File: src/rtl/pc_update_pkg.sv
`default_nettype none
// ============================================================================
// Module  : pc_update_pkg
// Brief   : Shared CPU encodings for PC update: FSM states, branch ops,
//           exception causes and default handler vector addresses.
// Revision: 1.0
// ============================================================================
package pc_update_pkg;

  typedef enum logic [1:0] {
    ST_IDLE    = 2'd0,
    ST_CAPTURE = 2'd1,
    ST_FETCH   = 2'd2,
    ST_LOAD    = 2'd3
  } exc_state_t;

  typedef enum logic [1:0] {
    BR_BEQ = 2'b00,
    BR_BNE = 2'b01,
    BR_BGT = 2'b10,
    BR_BLE = 2'b11
  } branch_op_t;

  typedef enum logic [1:0] {
    CAUSE_OPCODE = 2'd0,
    CAUSE_OVF    = 2'd1,
    CAUSE_DIV0   = 2'd2
  } exc_cause_t;

  localparam logic [31:0] VEC_OPCODE_DFLT = 32'd253;
  localparam logic [31:0] VEC_OVF_DFLT    = 32'd254;
  localparam logic [31:0] VEC_DIV0_DFLT   = 32'd255;

  // Lowest request bit wins: opcode > overflow > div0.
  function automatic exc_cause_t prio_cause(input logic [2:0] req);
    if (req[0])      return CAUSE_OPCODE;
    else if (req[1]) return CAUSE_OVF;
    else             return CAUSE_DIV0;
  endfunction

endpackage
`default_nettype wire

File: src/rtl/branch_cond.sv
`default_nettype none
// ============================================================================
// Module  : branch_cond
// Brief   : Combinational branch-taken evaluation from ALU flags.
// Revision: 1.0
// ============================================================================
module branch_cond
  import pc_update_pkg::*;
(
  input  branch_op_t branch_op,
  input  logic       alu_zero,
  input  logic       alu_gt,
  output logic       taken
);

  always_comb begin
    taken = 1'b0;
    case (branch_op)
      BR_BEQ:  taken =  alu_zero;
      BR_BNE:  taken = !alu_zero;
      BR_BGT:  taken =  alu_gt;
      BR_BLE:  taken = !alu_gt;
      default: taken = 1'b0;
    endcase
  end

endmodule
`default_nettype wire

File: src/rtl/pc_update.sv
`default_nettype none
// ============================================================================
// Module  : pc_update
// Brief   : Program counter with branch qualification and a 4-state
//           exception sequence (capture EPC, fetch vector byte, load PC).
// Revision: 1.0
// ============================================================================
module pc_update
  import pc_update_pkg::*;
#(
  parameter logic [31:0] RESET_PC   = 32'h0000_0000,
  parameter logic [31:0] VEC_OPCODE = VEC_OPCODE_DFLT,
  parameter logic [31:0] VEC_OVF    = VEC_OVF_DFLT,
  parameter logic [31:0] VEC_DIV0   = VEC_DIV0_DFLT
) (
  input  logic        clk,
  input  logic        reset,
  input  logic [31:0] pc_next,
  input  logic        pc_write,
  input  logic        pc_write_cond,
  input  logic [1:0]  branch_op,
  input  logic        alu_zero,
  input  logic        alu_gt,
  input  logic [2:0]  exc_req,
  input  logic        mem_ack,
  input  logic [7:0]  mem_rdata,
  output logic [31:0] pc,
  output logic [31:0] epc,
  output logic        exc_busy,
  output logic        exc_mem_rd,
  output logic [31:0] exc_mem_addr,
  output logic [1:0]  exc_cause,
  output logic        exc_done
);

  exc_state_t  state_q, state_d;
  exc_cause_t  cause_q, cause_d;
  logic [31:0] pc_q, pc_d;
  logic [31:0] epc_q, epc_d;
  logic [7:0]  handler_q, handler_d;
  logic        branch_taken;

  branch_cond u_branch_cond (
    .branch_op (branch_op_t'(branch_op)),
    .alu_zero  (alu_zero),
    .alu_gt    (alu_gt),
    .taken     (branch_taken)
  );

  always_ff @(posedge clk or negedge reset) begin
    if (!reset) begin
      state_q   <= ST_IDLE;
      cause_q   <= CAUSE_OPCODE;
      pc_q      <= RESET_PC;
      epc_q     <= 32'd0;
      handler_q <= 8'd0;
    end else begin
      state_q   <= state_d;
      cause_q   <= cause_d;
      pc_q      <= pc_d;
      epc_q     <= epc_d;
      handler_q <= handler_d;
    end
  end

  always_comb begin
    state_d   = state_q;
    cause_d   = cause_q;
    pc_d      = pc_q;
    epc_d     = epc_q;
    handler_d = handler_q;
    case (state_q)
      ST_IDLE: begin
        // An exception request pre-empts any PC write on the same edge.
        if (|exc_req) begin
          cause_d = prio_cause(exc_req);
          state_d = ST_CAPTURE;
        end else if (pc_write || (pc_write_cond && branch_taken)) begin
          pc_d = pc_next;
        end
      end
      ST_CAPTURE: begin
        epc_d   = pc_q - 32'd4;
        state_d = ST_FETCH;
      end
      ST_FETCH: begin
        if (mem_ack) begin
          handler_d = mem_rdata;
          state_d   = ST_LOAD;
        end
      end
      ST_LOAD: begin
        pc_d    = {24'b0, handler_q};
        state_d = ST_IDLE;
      end
      default: state_d = ST_IDLE;
    endcase
  end

  always_comb begin
    exc_mem_addr = 32'd0;
    if (state_q == ST_FETCH) begin
      case (cause_q)
        CAUSE_OPCODE: exc_mem_addr = VEC_OPCODE;
        CAUSE_OVF:    exc_mem_addr = VEC_OVF;
        CAUSE_DIV0:   exc_mem_addr = VEC_DIV0;
        default:      exc_mem_addr = 32'd0;
      endcase
    end
  end

  assign pc         = pc_q;
  assign epc        = epc_q;
  assign exc_cause  = cause_q;
  assign exc_busy   = (state_q != ST_IDLE);
  assign exc_mem_rd = (state_q == ST_FETCH);
  assign exc_done   = (state_q == ST_LOAD);

endmodule
`default_nettype wire

File: config.mk
export PLATFORM = ihp-sg13g2
export DESIGN_NAME = pc_update
export DESIGN_NICKNAME = d
export VERILOG_FILES = /design/src/rtl/pc_update_pkg.sv /design/src/rtl/branch_cond.sv /design/src/rtl/pc_update.sv
export SDC_FILE = /design/constraint.sdc
export NUM_CORES = 1
export LEC_CHECK = 0
export ABC_AREA = 0
export BUFFER_PORTS_ARGS = -buffer_cell sg13g2_buf_2
export CORE_AREA = 18 18 131 134
export CTS_CLUSTER_SIZE = 8
export DETAILED_ROUTE_END_ITERATION = 8
export DIE_AREA = 0 0 149 152
export PLACE_DENSITY = 0.82
export REMOVE_ABC_BUFFERS = 1
export SLEW_MARGIN = 30
export SYNTH_ARGS = -nofsm -noshare
export SYNTH_HDL_FRONTEND = slang
export SYNTH_HIERARCHICAL = 1
export SYNTH_SLANG_ARGS = --single-unit
File: constraint.sdc
create_clock -name clk -period 2.4 [get_ports clk]
set_input_delay 0.6 -clock clk [delete_from_list [all_inputs] [get_ports clk]]
set_output_delay 0.6 -clock clk [all_outputs]
set_load 0.05 [all_outputs]
==> results of run 1 <==
-- power by group through the flow --
stage,Combinational [W],Sequential (W),Clock [W]
finish,0.00248,0.00282,0.000834
global route,0.00268,0.00288,0.000904
CTS,0.00251,0.00283,0.000850
detailed placement,0.00250,0.00284,0
global placement,0.00244,0.00281,0
floorplan,0.00102,0.00351,0
-- cell usage after synthesis (2+ instances only) --
cell type and instances:
nand2_1 91, dfrbpq_1 76, o21ai_1 68, buf_1 47
xnor2_1 20, a21oi_1 13, nor3_1 13, mux2_1 11
nor2_1 9, and2_1 8, nor2b_1 7, inv_1 5
nand2b_1 5, xor2_1 5, nor4_2 4, nor4_1 3
or2_1 3, or4_1 3, a22oi_1 2, buf_4 2
-- path summary, 6_finish.rpt --
kind                                  from            to  slack, ns  cells past startpoint
worst max-delay path            state_q[1]      exc_done       0.65                      4
worst min-delay path               epc[28]       epc[28]       0.28                      2
worst max register to register       pc[2]       epc[14]       0.82                      6
worst min register to register     epc[28]       epc[28]       0.28                      2
max in group asynchronous            reset        epc[4]       1.30                      4
min in group asynchronous            reset  handler_q[0]       0.50                      1
-- layout make-up --
cell class,instances,share of cell area
repair buffers,169,0.174
multi-input cells,270,0.309
inverters,5,0.00324
clock buffers,17,0.0467
tie cells,24,0.0208
flip-flops and latches,76,0.444
clock inverters,4,0.00259
-- worst max-delay path, stage by stage, from the launching register on --
cell,delay [ns]
dfrbpq_1,0.20
nand2_1,0.16
inv_1,0.10
buf_1,0.17
buf_2,0.19
-- state kept, by name (all words and copies together) (netlist names) --
name	cells
pc	32
state_q	2
handler_q	8
exc_cause	2
epc	32
-- kinds of logic after synthesis --
| family | count (synthesis) | synth area share |
|---|---|---|
| AO/OA/AOI/OAI | 84 | 0.114 |
| XOR/XNOR | 25 | 0.0539 |
| buffers and inverters | 55 | 0.0604 |
| flip-flops | 76 | 0.553 |
| other | 1 | 0.00108 |
| AND/OR/NAND/NOR | 150 | 0.188 |
| multiplexers | 11 | 0.0296 |
-- layer usage --
layer	vias up	global-route usage	wire, um
Metal5	-	0	0
Metal4	0	0	279
Metal3	62	0.143	6460
Metal2	1329	0.212	7620
Metal1	1674	-	-
-- per-stage QoR --
step	utilization	worst slack (ns)	std cells	total power [W]	cell area [um^2]
2_1_floorplan	-	-0.348	375	0.00453	6520
3_3_place_gp	0.626	0.623	544	0.00526	7980
3_5_place_dp	0.626	0.580	544	0.00534	7980
4_1_cts	0.659	0.625	565	0.00618	8390
5_1_grt	0.659	0.512	565	0.00646	8390
6_report	0.659	0.647	565	0.00613	8390
==> qor.csv, run 1 <==
metric;value;unit
power_leakage;326;nW
drt_first_pass_iters;5;
gp_congestion;0.591;
vdd_drop_max;9270;uV
drt_iter0_markers;209;
cp_max_fo;8;
synth_top_cell_by_area;dfrbpq_1;
setup_viol;0;
clock_path_buffers;2;
core_area;0.0127;mm^2
antenna_found_initial;0;
regArea;0.00372;mm^2
ant_nets;0;
clock_latency;0.33;ns
hpwl;11800;um
worst_setup_path_start_kind;flip-flop;
io_pins;153;
cts_tree;built;
yosys_most_used_dff;dfrbpq_1;
min_path_type;reg -> reg;
fin_worst_skew;0.00475;ns
synth_area;0.00673;mm^2
yosysWarnings;4;
drc_errors;0;
ctsResizeCount;0;
p_int;0.00377;W
arrival;1.15;ns
clkPwrFrac;0.136;
die_x;149;um
slew_headroom;0.857;
fmax;570;MHz
via_per_inst;5.42;
path_class;reg -> out;
ctsHtreeMaxLevel;4;
finalNetCount;615;
grt_usage;0.0872;
die-area;0.0226;mm^2
maxCapViolations;0;
yosys-top-cells-area;dfrbpq_1 55%, nand2_1 9.8%, o21ai_1 9.2%;
synth_top_cell_area_share;0.553;
clock-sinks;76;
cellPowerDensity;731;mW/mm^2
min_period;1.75;ns
drive_gt1_frac;0.265;
power_frac_seq;0.460;
ys_ff_latch;76;
post-cts-setup-buffers;0;
synth_area_per_cell;16.7;um^2
slew_violations;0;
start_util;0.529;
synthCells;402;
drv_fanout;1;
num_antenna_cells;0;
grt_start_max_net_pins;17;
worstMarginPinSlew;0.358;ns
cts_root_buf;buf_4;
hold_viol_final;0;
n_tap_cell;0;
dr_total_vias;3065;
fin_hold_ws;0.281;ns
path_clk_slew;0.03;ns
fillers;635;
endpoint_kind;primary output;
final_cell_mix;128 x buf_2, 91 x nand2_1, 76 x dfrbpq_1, 68 x o21ai_1, 41 x buf_1;
required;1.80;ns
multi_input_area;0.00260;mm^2
drt-total-wl;14400;um
setup_tns;0;ns
rows;30;
grt-ovfl-total;0;
status;finished, violations left;
grt_pass1_wl;22100;um
comb_power_share;0.404;
io_buffer_count;128;
grt_pass1_vias;3240;
ys_seq_area_frac;0.553;
die_h;152;um
fin_crit_sh;0.730;
final_common_cell;buf_2;
rsz0062_at_grt;false;
area_growth;24.7;%
power.share.switching;0.384;
switching_power;0.00236;W
cts_hold_repair.buffers;0;
routedWlPerCell;25.4;um
violations;max-fanout violations;
numCtsBuffers;17;
synth.distinct_cells;27;
(Power assumes the default switching activity.)
==> run 2, diff against run 1 <==
--- a/config.mk
+++ b/config.mk
@@ -5,13 +5,13 @@
 export SDC_FILE = /design/constraint.sdc
 export NUM_CORES = 1
 export LEC_CHECK = 0
-export ABC_AREA = 0
+export ABC_AREA = 1
 export BUFFER_PORTS_ARGS = -buffer_cell sg13g2_buf_2
-export CORE_AREA = 18 18 131 134
+export CORE_AREA = 18 18 141 144
 export CTS_CLUSTER_SIZE = 8
 export DETAILED_ROUTE_END_ITERATION = 8
-export DIE_AREA = 0 0 149 152
-export PLACE_DENSITY = 0.82
+export DIE_AREA = 0 0 159 162
+export PLACE_DENSITY = 0.73
 export REMOVE_ABC_BUFFERS = 1
 export SLEW_MARGIN = 30
 export SYNTH_ARGS = -nofsm -noshare
==> constraint.sdc (replaced) <==
create_clock -name clk -period 1.5 [get_ports clk]
set_input_delay 0.375 -clock clk [delete_from_list [all_inputs] [get_ports clk]]
set_output_delay 0.375 -clock clk [all_outputs]
set_load 0.05 [all_outputs]
==> qor.csv, run 2 <==
metric;value;unit;change
min_path_type;in -> reg;;
synth.distinct_cells;24;;-11%
rows;33;;+10%
n_tap_cell;0;;unchanged
crit_buf_inv;2;;-1
fmax;691;MHz;
p_int;0.00613;W;+62%
power;0.0101;W;+65%
regArea;0.00373;mm^2;about the same
crit_chain;nor2_2 > nand4_1 > buf_2 > nor3_2 > nand4_1 > nor3_2 > nand2_2 > buf_1 > nor2_2 > xnor2_1 > o21ai_1;;
synth_top_cell_area_share;0.557;;+0.00362
comb_power_share;0.430;;+0.026
setup_viol;0;;unchanged
worst_setup_path_start_kind;flip-flop;;
drt_iter0_markers;129;;-38%
wl_metal3;6480;um;+0.36%
die_x;159;um;+6.7%
drive_gt1_frac;0.296;;+0.0302
synthCells;441;;+9.7%
gp_congestion;0.588;;-0.51%
hpwl;11900;um;+1.2%
fin_crit_sh;0.965;;
violations;max-fanout violations;;
slowest_delay;0.19;ns;about the same
status;finished, violations left;;
maxCapViolations;0;;unchanged
fin_hold_ws;0.213;ns;-0.0682 ns
placed_cells;602;;+11%
io_pins;153;;unchanged
required;1.71;ns;-0.09 ns
path_clk_slew;0.03;ns;about the same
cp_max_fo;4;;-4
netlist_top_cells_count;76 x dfrbpq_1, 60 x inv_1, 50 x o21ai_1;;
grt_pass1_vias;3424;;+5.7%
dr_total_vias;3305;;+7.8%
grt_pass1_wl;22400;um;+1.4%
slew_violations;0;;unchanged
ys_ff_latch;76;;unchanged
start_util;0.438;;-0.0905
critical-path-slowest-cell;dfrbpq_2;;
clock_latency;0.33;ns;about the same
synth_area_per_cell;15.2;um^2;-9.4%
dpl_cell_area;0.00811;mm^2;+1.6%
num_antenna_cells;0;;unchanged
routedWlPerCell;23.3;um;-8.4%
ctsHtreeMaxLevel;4;;unchanged
drc_errors;0;;unchanged
drt-total-wl;14600;um;+1.9%
final_cells;629;;+11%
path_class;reg -> reg;;
final_cell_mix;134 x buf_2, 74 x dfrbpq_1, 62 x inv_1, 53 x buf_1, 50 x o21ai_1;;
fillers;872;;+37%
ys_seq_area_frac;0.557;;+0.00362
r2r_cells;11;;+5
critPathTopFamily;simple AND/OR/NAND/NOR gates;;
drv_fanout;1;;unchanged
utilization;0.568;;-0.0906
die-area;0.0258;mm^2;+14%
synth_top_cell_by_area;dfrbpq_1;;
cellPowerDensity;1160;mW/mm^2;+59%
cts_root_buf;buf_4;;
power_leakage;458;nW;+41%
switching_power;0.00397;W;+69%
clkPwrFrac;0.133;;-0.003
ant_nets;0;;unchanged
power_frac_seq;0.438;;-0.022
grt-ovfl-total;0;;unchanged
antenna_found_initial;0;;unchanged
power.share.switching;0.393;;+0.00894
synth_area;0.00669;mm^2;-0.65%
worstMarginPinSlew;0.253;ns;-0.105 ns
numCtsBuffers;17;;unchanged
area_growth;29.7;%;
endpoint_kind;flip-flop;;
via_per_inst;5.25;;-3.1%
yosysMostFrequentCell;dfrbpq_1;;
finalNetCount;679;;+10%
die_h;162;um;+6.6%
slew_headroom;0.899;;+0.0418
final_common_cell;buf_2;;
fin_worst_skew;0.00566;ns;+0.000912 ns
yosys_most_used_dff;dfrbpq_1;;
clock-sinks;76;;unchanged
drt_first_pass_iters;4;;-1
hold_viol_final;0;;unchanged
yosysWarnings;4;;unchanged
core_area;0.0153;mm^2;+20%
clock_path_buffers;2;;unchanged
min_delay_path_depth;3;;+1
crit_cells;11;;+7
cts_tree;built;;
multi_input_area;0.00234;mm^2;-9.8%
vdd_drop_max;17300;uV;+86%
rsz0062_at_grt;true;;
wl_metal2;8040;um;+5.5%
design_area;0.00868;mm^2;+3.4%
min_period;1.45;ns;
yosys-top-cells-area;dfrbpq_1 56%, o21ai_1 6.8%, a21oi_1 5.3%;;
wl_metal4;110;um;-61%
grt_start_max_net_pins;17;;unchanged
arrival;1.66;ns;+0.51 ns
grt_usage;0.0768;;-0.0104
io_buffer_count;128;;unchanged
run 2: cell count changes in the layout (fill, tap and decap cells not counted), moves of 13 or more:
cell	delta
nand2_1	-51
nand3_1	+29
o21ai_1	-18
inv_1	+53
xnor2_1	-13
nor2_1	+30
a21oi_1	+22
run 2: worst min-delay path: cells and delay by family:
family	cells	cell delay (ns)
simple gates	1	0.04
compound gates	1	0.04
buf+inv	1	0.06
run 2: worst paths after layout:
path / end / slack, ns / start
worst max-delay path: epc[24] / 0.05 / pc[3]
worst min-delay path: pc[17] / 0.21 / pc_next[17]
worst max register to register: epc[24] / 0.05 / pc[3]
worst min register to register: epc[2] / 0.29 / epc[2]
max in group asynchronous: pc[24] / 0.75 / reset
min in group asynchronous: pc[5] / 0.25 / reset
run 2: layout make-up:
type | instances | share of cell area
Inverter | 62 | 0.0397
Sequential cell | 76 | 0.429
Clock buffer | 17 | 0.0452
Multi-Input combinational cell | 255 | 0.270
Timing Repair Buffer | 191 | 0.193
Clock inverter | 4 | 0.00251
Tie cell | 24 | 0.0201
run 2: cell families (layout without fill, tap and decap cells):
family                    after synthesis  in the layout  synth area share
xor gates and xnor gates                8              8            0.0174
and+or+nand+nor                       142            142             0.174
other                                   1             24           0.00108
AOI/OAI and AO/OA                     105            105             0.149
buffers and inverters                 109            274             0.102
DFF                                    76             76             0.557
run 2: routing by layer:
metal / share of wire / global-route usage / vias to the layer above
Metal1: - / - / 1815
Metal2: 0.55 / 0.194 / 1449
Metal3: 0.44 / 0.123 / 39
Metal4: 0.0075 / 0 / 2
Metal5: 0.00034 / 0 / -
run 2: stage by stage:
| step | worst slack (ns) | TNS [ns] |
|---|---|---|
| after floorplan | -1.28 | -46.62 |
| after global placement | 0.0506 | 0 |
| after detailed placement | -0.00605 | -0.00780 |
| after CTS | 0.00463 | 0 |
| after global routing | -0.117 | -1.35 |
| final | 0.0530 | 0 |
run 2: power by group through the flow:
stage / clock, W / sequential [W] / combinational [W]
floorplan: 0 / 0.00565 / 0.00164
global placement: 0 / 0.00441 / 0.00422
detailed placement: 0 / 0.00444 / 0.00429
CTS: 0.00137 / 0.00442 / 0.00431
global route: 0.00145 / 0.00451 / 0.00469
finish: 0.00134 / 0.00442 / 0.00434
run 2: repair_timing:
action	in CTS	in global routing
gates resized for setup	2	25
setup buffers	2	4
pin swaps	1	7
setup endpoints to repair	5	27
hold buffers	0	0
==> run 3, diff against run 2 <==
--- a/config.mk
+++ b/config.mk
@@ -7,14 +7,13 @@
 export LEC_CHECK = 0
 export ABC_AREA = 1
 export BUFFER_PORTS_ARGS = -buffer_cell sg13g2_buf_2
-export CORE_AREA = 18 18 141 144
+export CORE_AREA = 18 18 168 171
 export CTS_CLUSTER_SIZE = 8
 export DETAILED_ROUTE_END_ITERATION = 8
-export DIE_AREA = 0 0 159 162
-export PLACE_DENSITY = 0.73
+export DIE_AREA = 0 0 186 189
+export PLACE_DENSITY = 0.5
 export REMOVE_ABC_BUFFERS = 1
 export SLEW_MARGIN = 30
 export SYNTH_ARGS = -nofsm -noshare
 export SYNTH_HDL_FRONTEND = slang
-export SYNTH_HIERARCHICAL = 1
 export SYNTH_SLANG_ARGS = --single-unit
==> qor.csv, run 3 <==
metric;value;unit;change
status;finished, violations left;;
violations;max-fanout violations, negative setup slack;;
hpwl;13200;um;+11%
setup_ws;-0.0937;ns;-0.147 ns
final_cells;636;;+1.1%
routedWlPerCell;25.5;um;+9.6%
num_antenna_cells;0;;unchanged
synth_top_cell_area_share;0.561;;+0.00409
slew_headroom;0.902;;+0.00332
ant_nets;0;;unchanged
worst_setup_path_start_kind;flip-flop;;
min_path_type;in -> reg;;
area_growth;37.6;%;
drt-total-wl;16200;um;+11%
grt_pass1_wl;24500;um;+9.3%
synth_area_per_cell;15.4;um^2;+1.6%
required;1.68;ns;-0.03 ns
grt_start_max_net_pins;17;;unchanged
core_area;0.0226;mm^2;+48%
setup_viol;15;;+15
fin_crit_sh;1.06;;+0.0978
worstMarginPinSlew;0.245;ns;-0.00831 ns
die-area;0.0352;mm^2;+36%
finalNetCount;686;;+1.0%
grt_pass1_vias;3603;;+5.2%
cts_tree;built;;
arrival;1.77;ns;+0.11 ns
via_per_inst;5.22;;-0.56%
drive_gt1_frac;0.300;;+0.00461
placed_cells;606;;+0.66%
cellPowerDensity;1210;mW/mm^2;+3.8%
synth_top_cell_by_area;dfrbpq_1;;
rsz0062_at_grt;true;;
yosys_most_used_dff;dfrbpq_1;;
vdd_drop_max;14100;uV;-18%
rows;40;;+21%
n_tap_cell;0;;unchanged
drv_fanout;1;;unchanged
synth_area;0.00664;mm^2;-0.73%
clock_latency;0.29;ns;-0.04 ns
netlist_top_cells_count;76 x dfrbpq_1, 58 x inv_1, 48 x o21ai_1;;
post-place-ws;-0.144;ns;-0.137 ns
fmax;627;MHz;-9.2%
numCtsBuffers;17;;unchanged
dr_total_vias;3323;;+0.54%
start_util;0.293;;-0.145
ys_ff_latch;76;;unchanged
ys_seq_area_frac;0.561;;+0.00409
hold_viol_final;0;;unchanged
fin_worst_skew;0.00498;ns;-0.000677 ns
io_buffer_count;128;;unchanged
ctsHtreeMaxLevel;4;;unchanged
synthCells;431;;-2.3%
grt_usage;0.0634;;-0.0134
cp_max_fo;3;;-1
clock_path_buffers;2;;unchanged
grt-ovfl-total;0;;unchanged
final_cell_mix;143 x buf_2, 75 x dfrbpq_1, 61 x inv_1, 61 x buf_1, 48 x o21ai_1;;
cts_root_buf;buf_8;;
path_clk_slew;0.03;ns;about the same
final_common_cell;buf_2;;
yosys-top-cells-area;dfrbpq_1 56%, o21ai_1 6.6%, a21oi_1 6.0%;;
drc_errors;0;;unchanged
min_period;1.59;ns;+0.147 ns
drt_first_pass_iters;4;;unchanged
yosysMostFrequentCell;dfrbpq_1;;
synth.distinct_cells;23;;-4.2%
drt_iter0_markers;131;;+1.6%
power_leakage;894;nW;+95%
gp_congestion;0.563;;-4.3%
die_h;189;um;+17%
path_class;reg -> reg;;
antenna_found_initial;0;;unchanged
die_x;186;um;+17%
endpoint_kind;flip-flop;;
yosysWarnings;1;;-3
clock-sinks;76;;unchanged
slew_violations;0;;unchanged
maxCapViolations;0;;unchanged
io_pins;153;;unchanged
## run 3: per-layer routing
metal,track usage,wire length (um)
Metal5,0,7
Metal4,0,231
Metal3,0.107,7500
Metal2,0.150,8480
## run 3: layout make-up
cell class	instances	area [um^2]
tie	24	174
sequential	76	3720
clock inverter	4	21.8
inverter	58	318
fill	1453	13500
multi-input combinational	248	2320
clock buffer	17	749
timing repair buffer	209	1830
## run 3: report_power, final
group | switching (W) | internal (W)
sequential | 0.000375 | 0.00406
combinational | 0.00307 | 0.00126
clock | 0.000682 | 0.00160
total | 0.00412 | 0.00692
## run 3: logic make-up (layout without fill, tap and decap cells)
group | after synthesis | count (layout) | synth area share
AND/OR/NAND/NOR | 133 | 133 | 0.165
buffers and inverters | 106 | 288 | 0.101
AO/OA/AOI/OAI | 104 | 104 | 0.148
flip-flops | 76 | 76 | 0.561
XOR/XNOR | 11 | 11 | 0.0240
other | 1 | 24 | 0.00109
## run 3: through the flow
stage	hold slack [ns]	total power, W	TNS, ns	utilization	instance area [um^2]
finish	0.248	0.0110	-0.894	0.404	9140
global route	0.223	0.0117	-3.45	0.404	9140
CTS	0.221	0.0111	-1.11	0.401	9080
detailed placement	0.285	0.00881	-0.890	0.361	8180
global placement	0.280	0.00878	-0.434	0.361	8180
floorplan	0.269	0.00728	-46.59	-	6450
## run 3: what timing repair did
item / CTS / global route
setup endpoints to repair: 13 / 27
resized for setup: 12 / 14
pin swaps: 2 / 5
cloned: 0 / 0
setup buffers: 11 / 5
hold buffers: 0 / 0
## run 3: final timing paths
| check | slack (ns) | cells past startpoint | startpoint | end |
|---|---|---|---|---|
| min | 0.25 | 3 | pc_next[29] | pc[29] |
| max reg2reg | -0.09 | 13 | pc[3] | epc[19] |
| min reg2reg | 0.29 | 2 | handler_q[3] | handler_q[3] |
| max | -0.09 | 13 | pc[3] | epc[19] |
| max in group asynchronous | 0.66 | 4 | reset | exc_cause[0] |
| min in group asynchronous | 0.36 | 1 | reset | epc[4] |
## run 3: critical path: stages, from the launching register on
cell      delay [ns]
dfrbpq_2        0.18
nor2_2          0.06
nand4_1         0.16
nor3_2          0.13
nand4_1         0.11
buf_2           0.11
nor3_2          0.09
buf_1           0.09
nand3_1         0.10
buf_1           0.10
buf_2           0.08
o21ai_1         0.09
a21oi_1         0.07
a21o_1          0.11
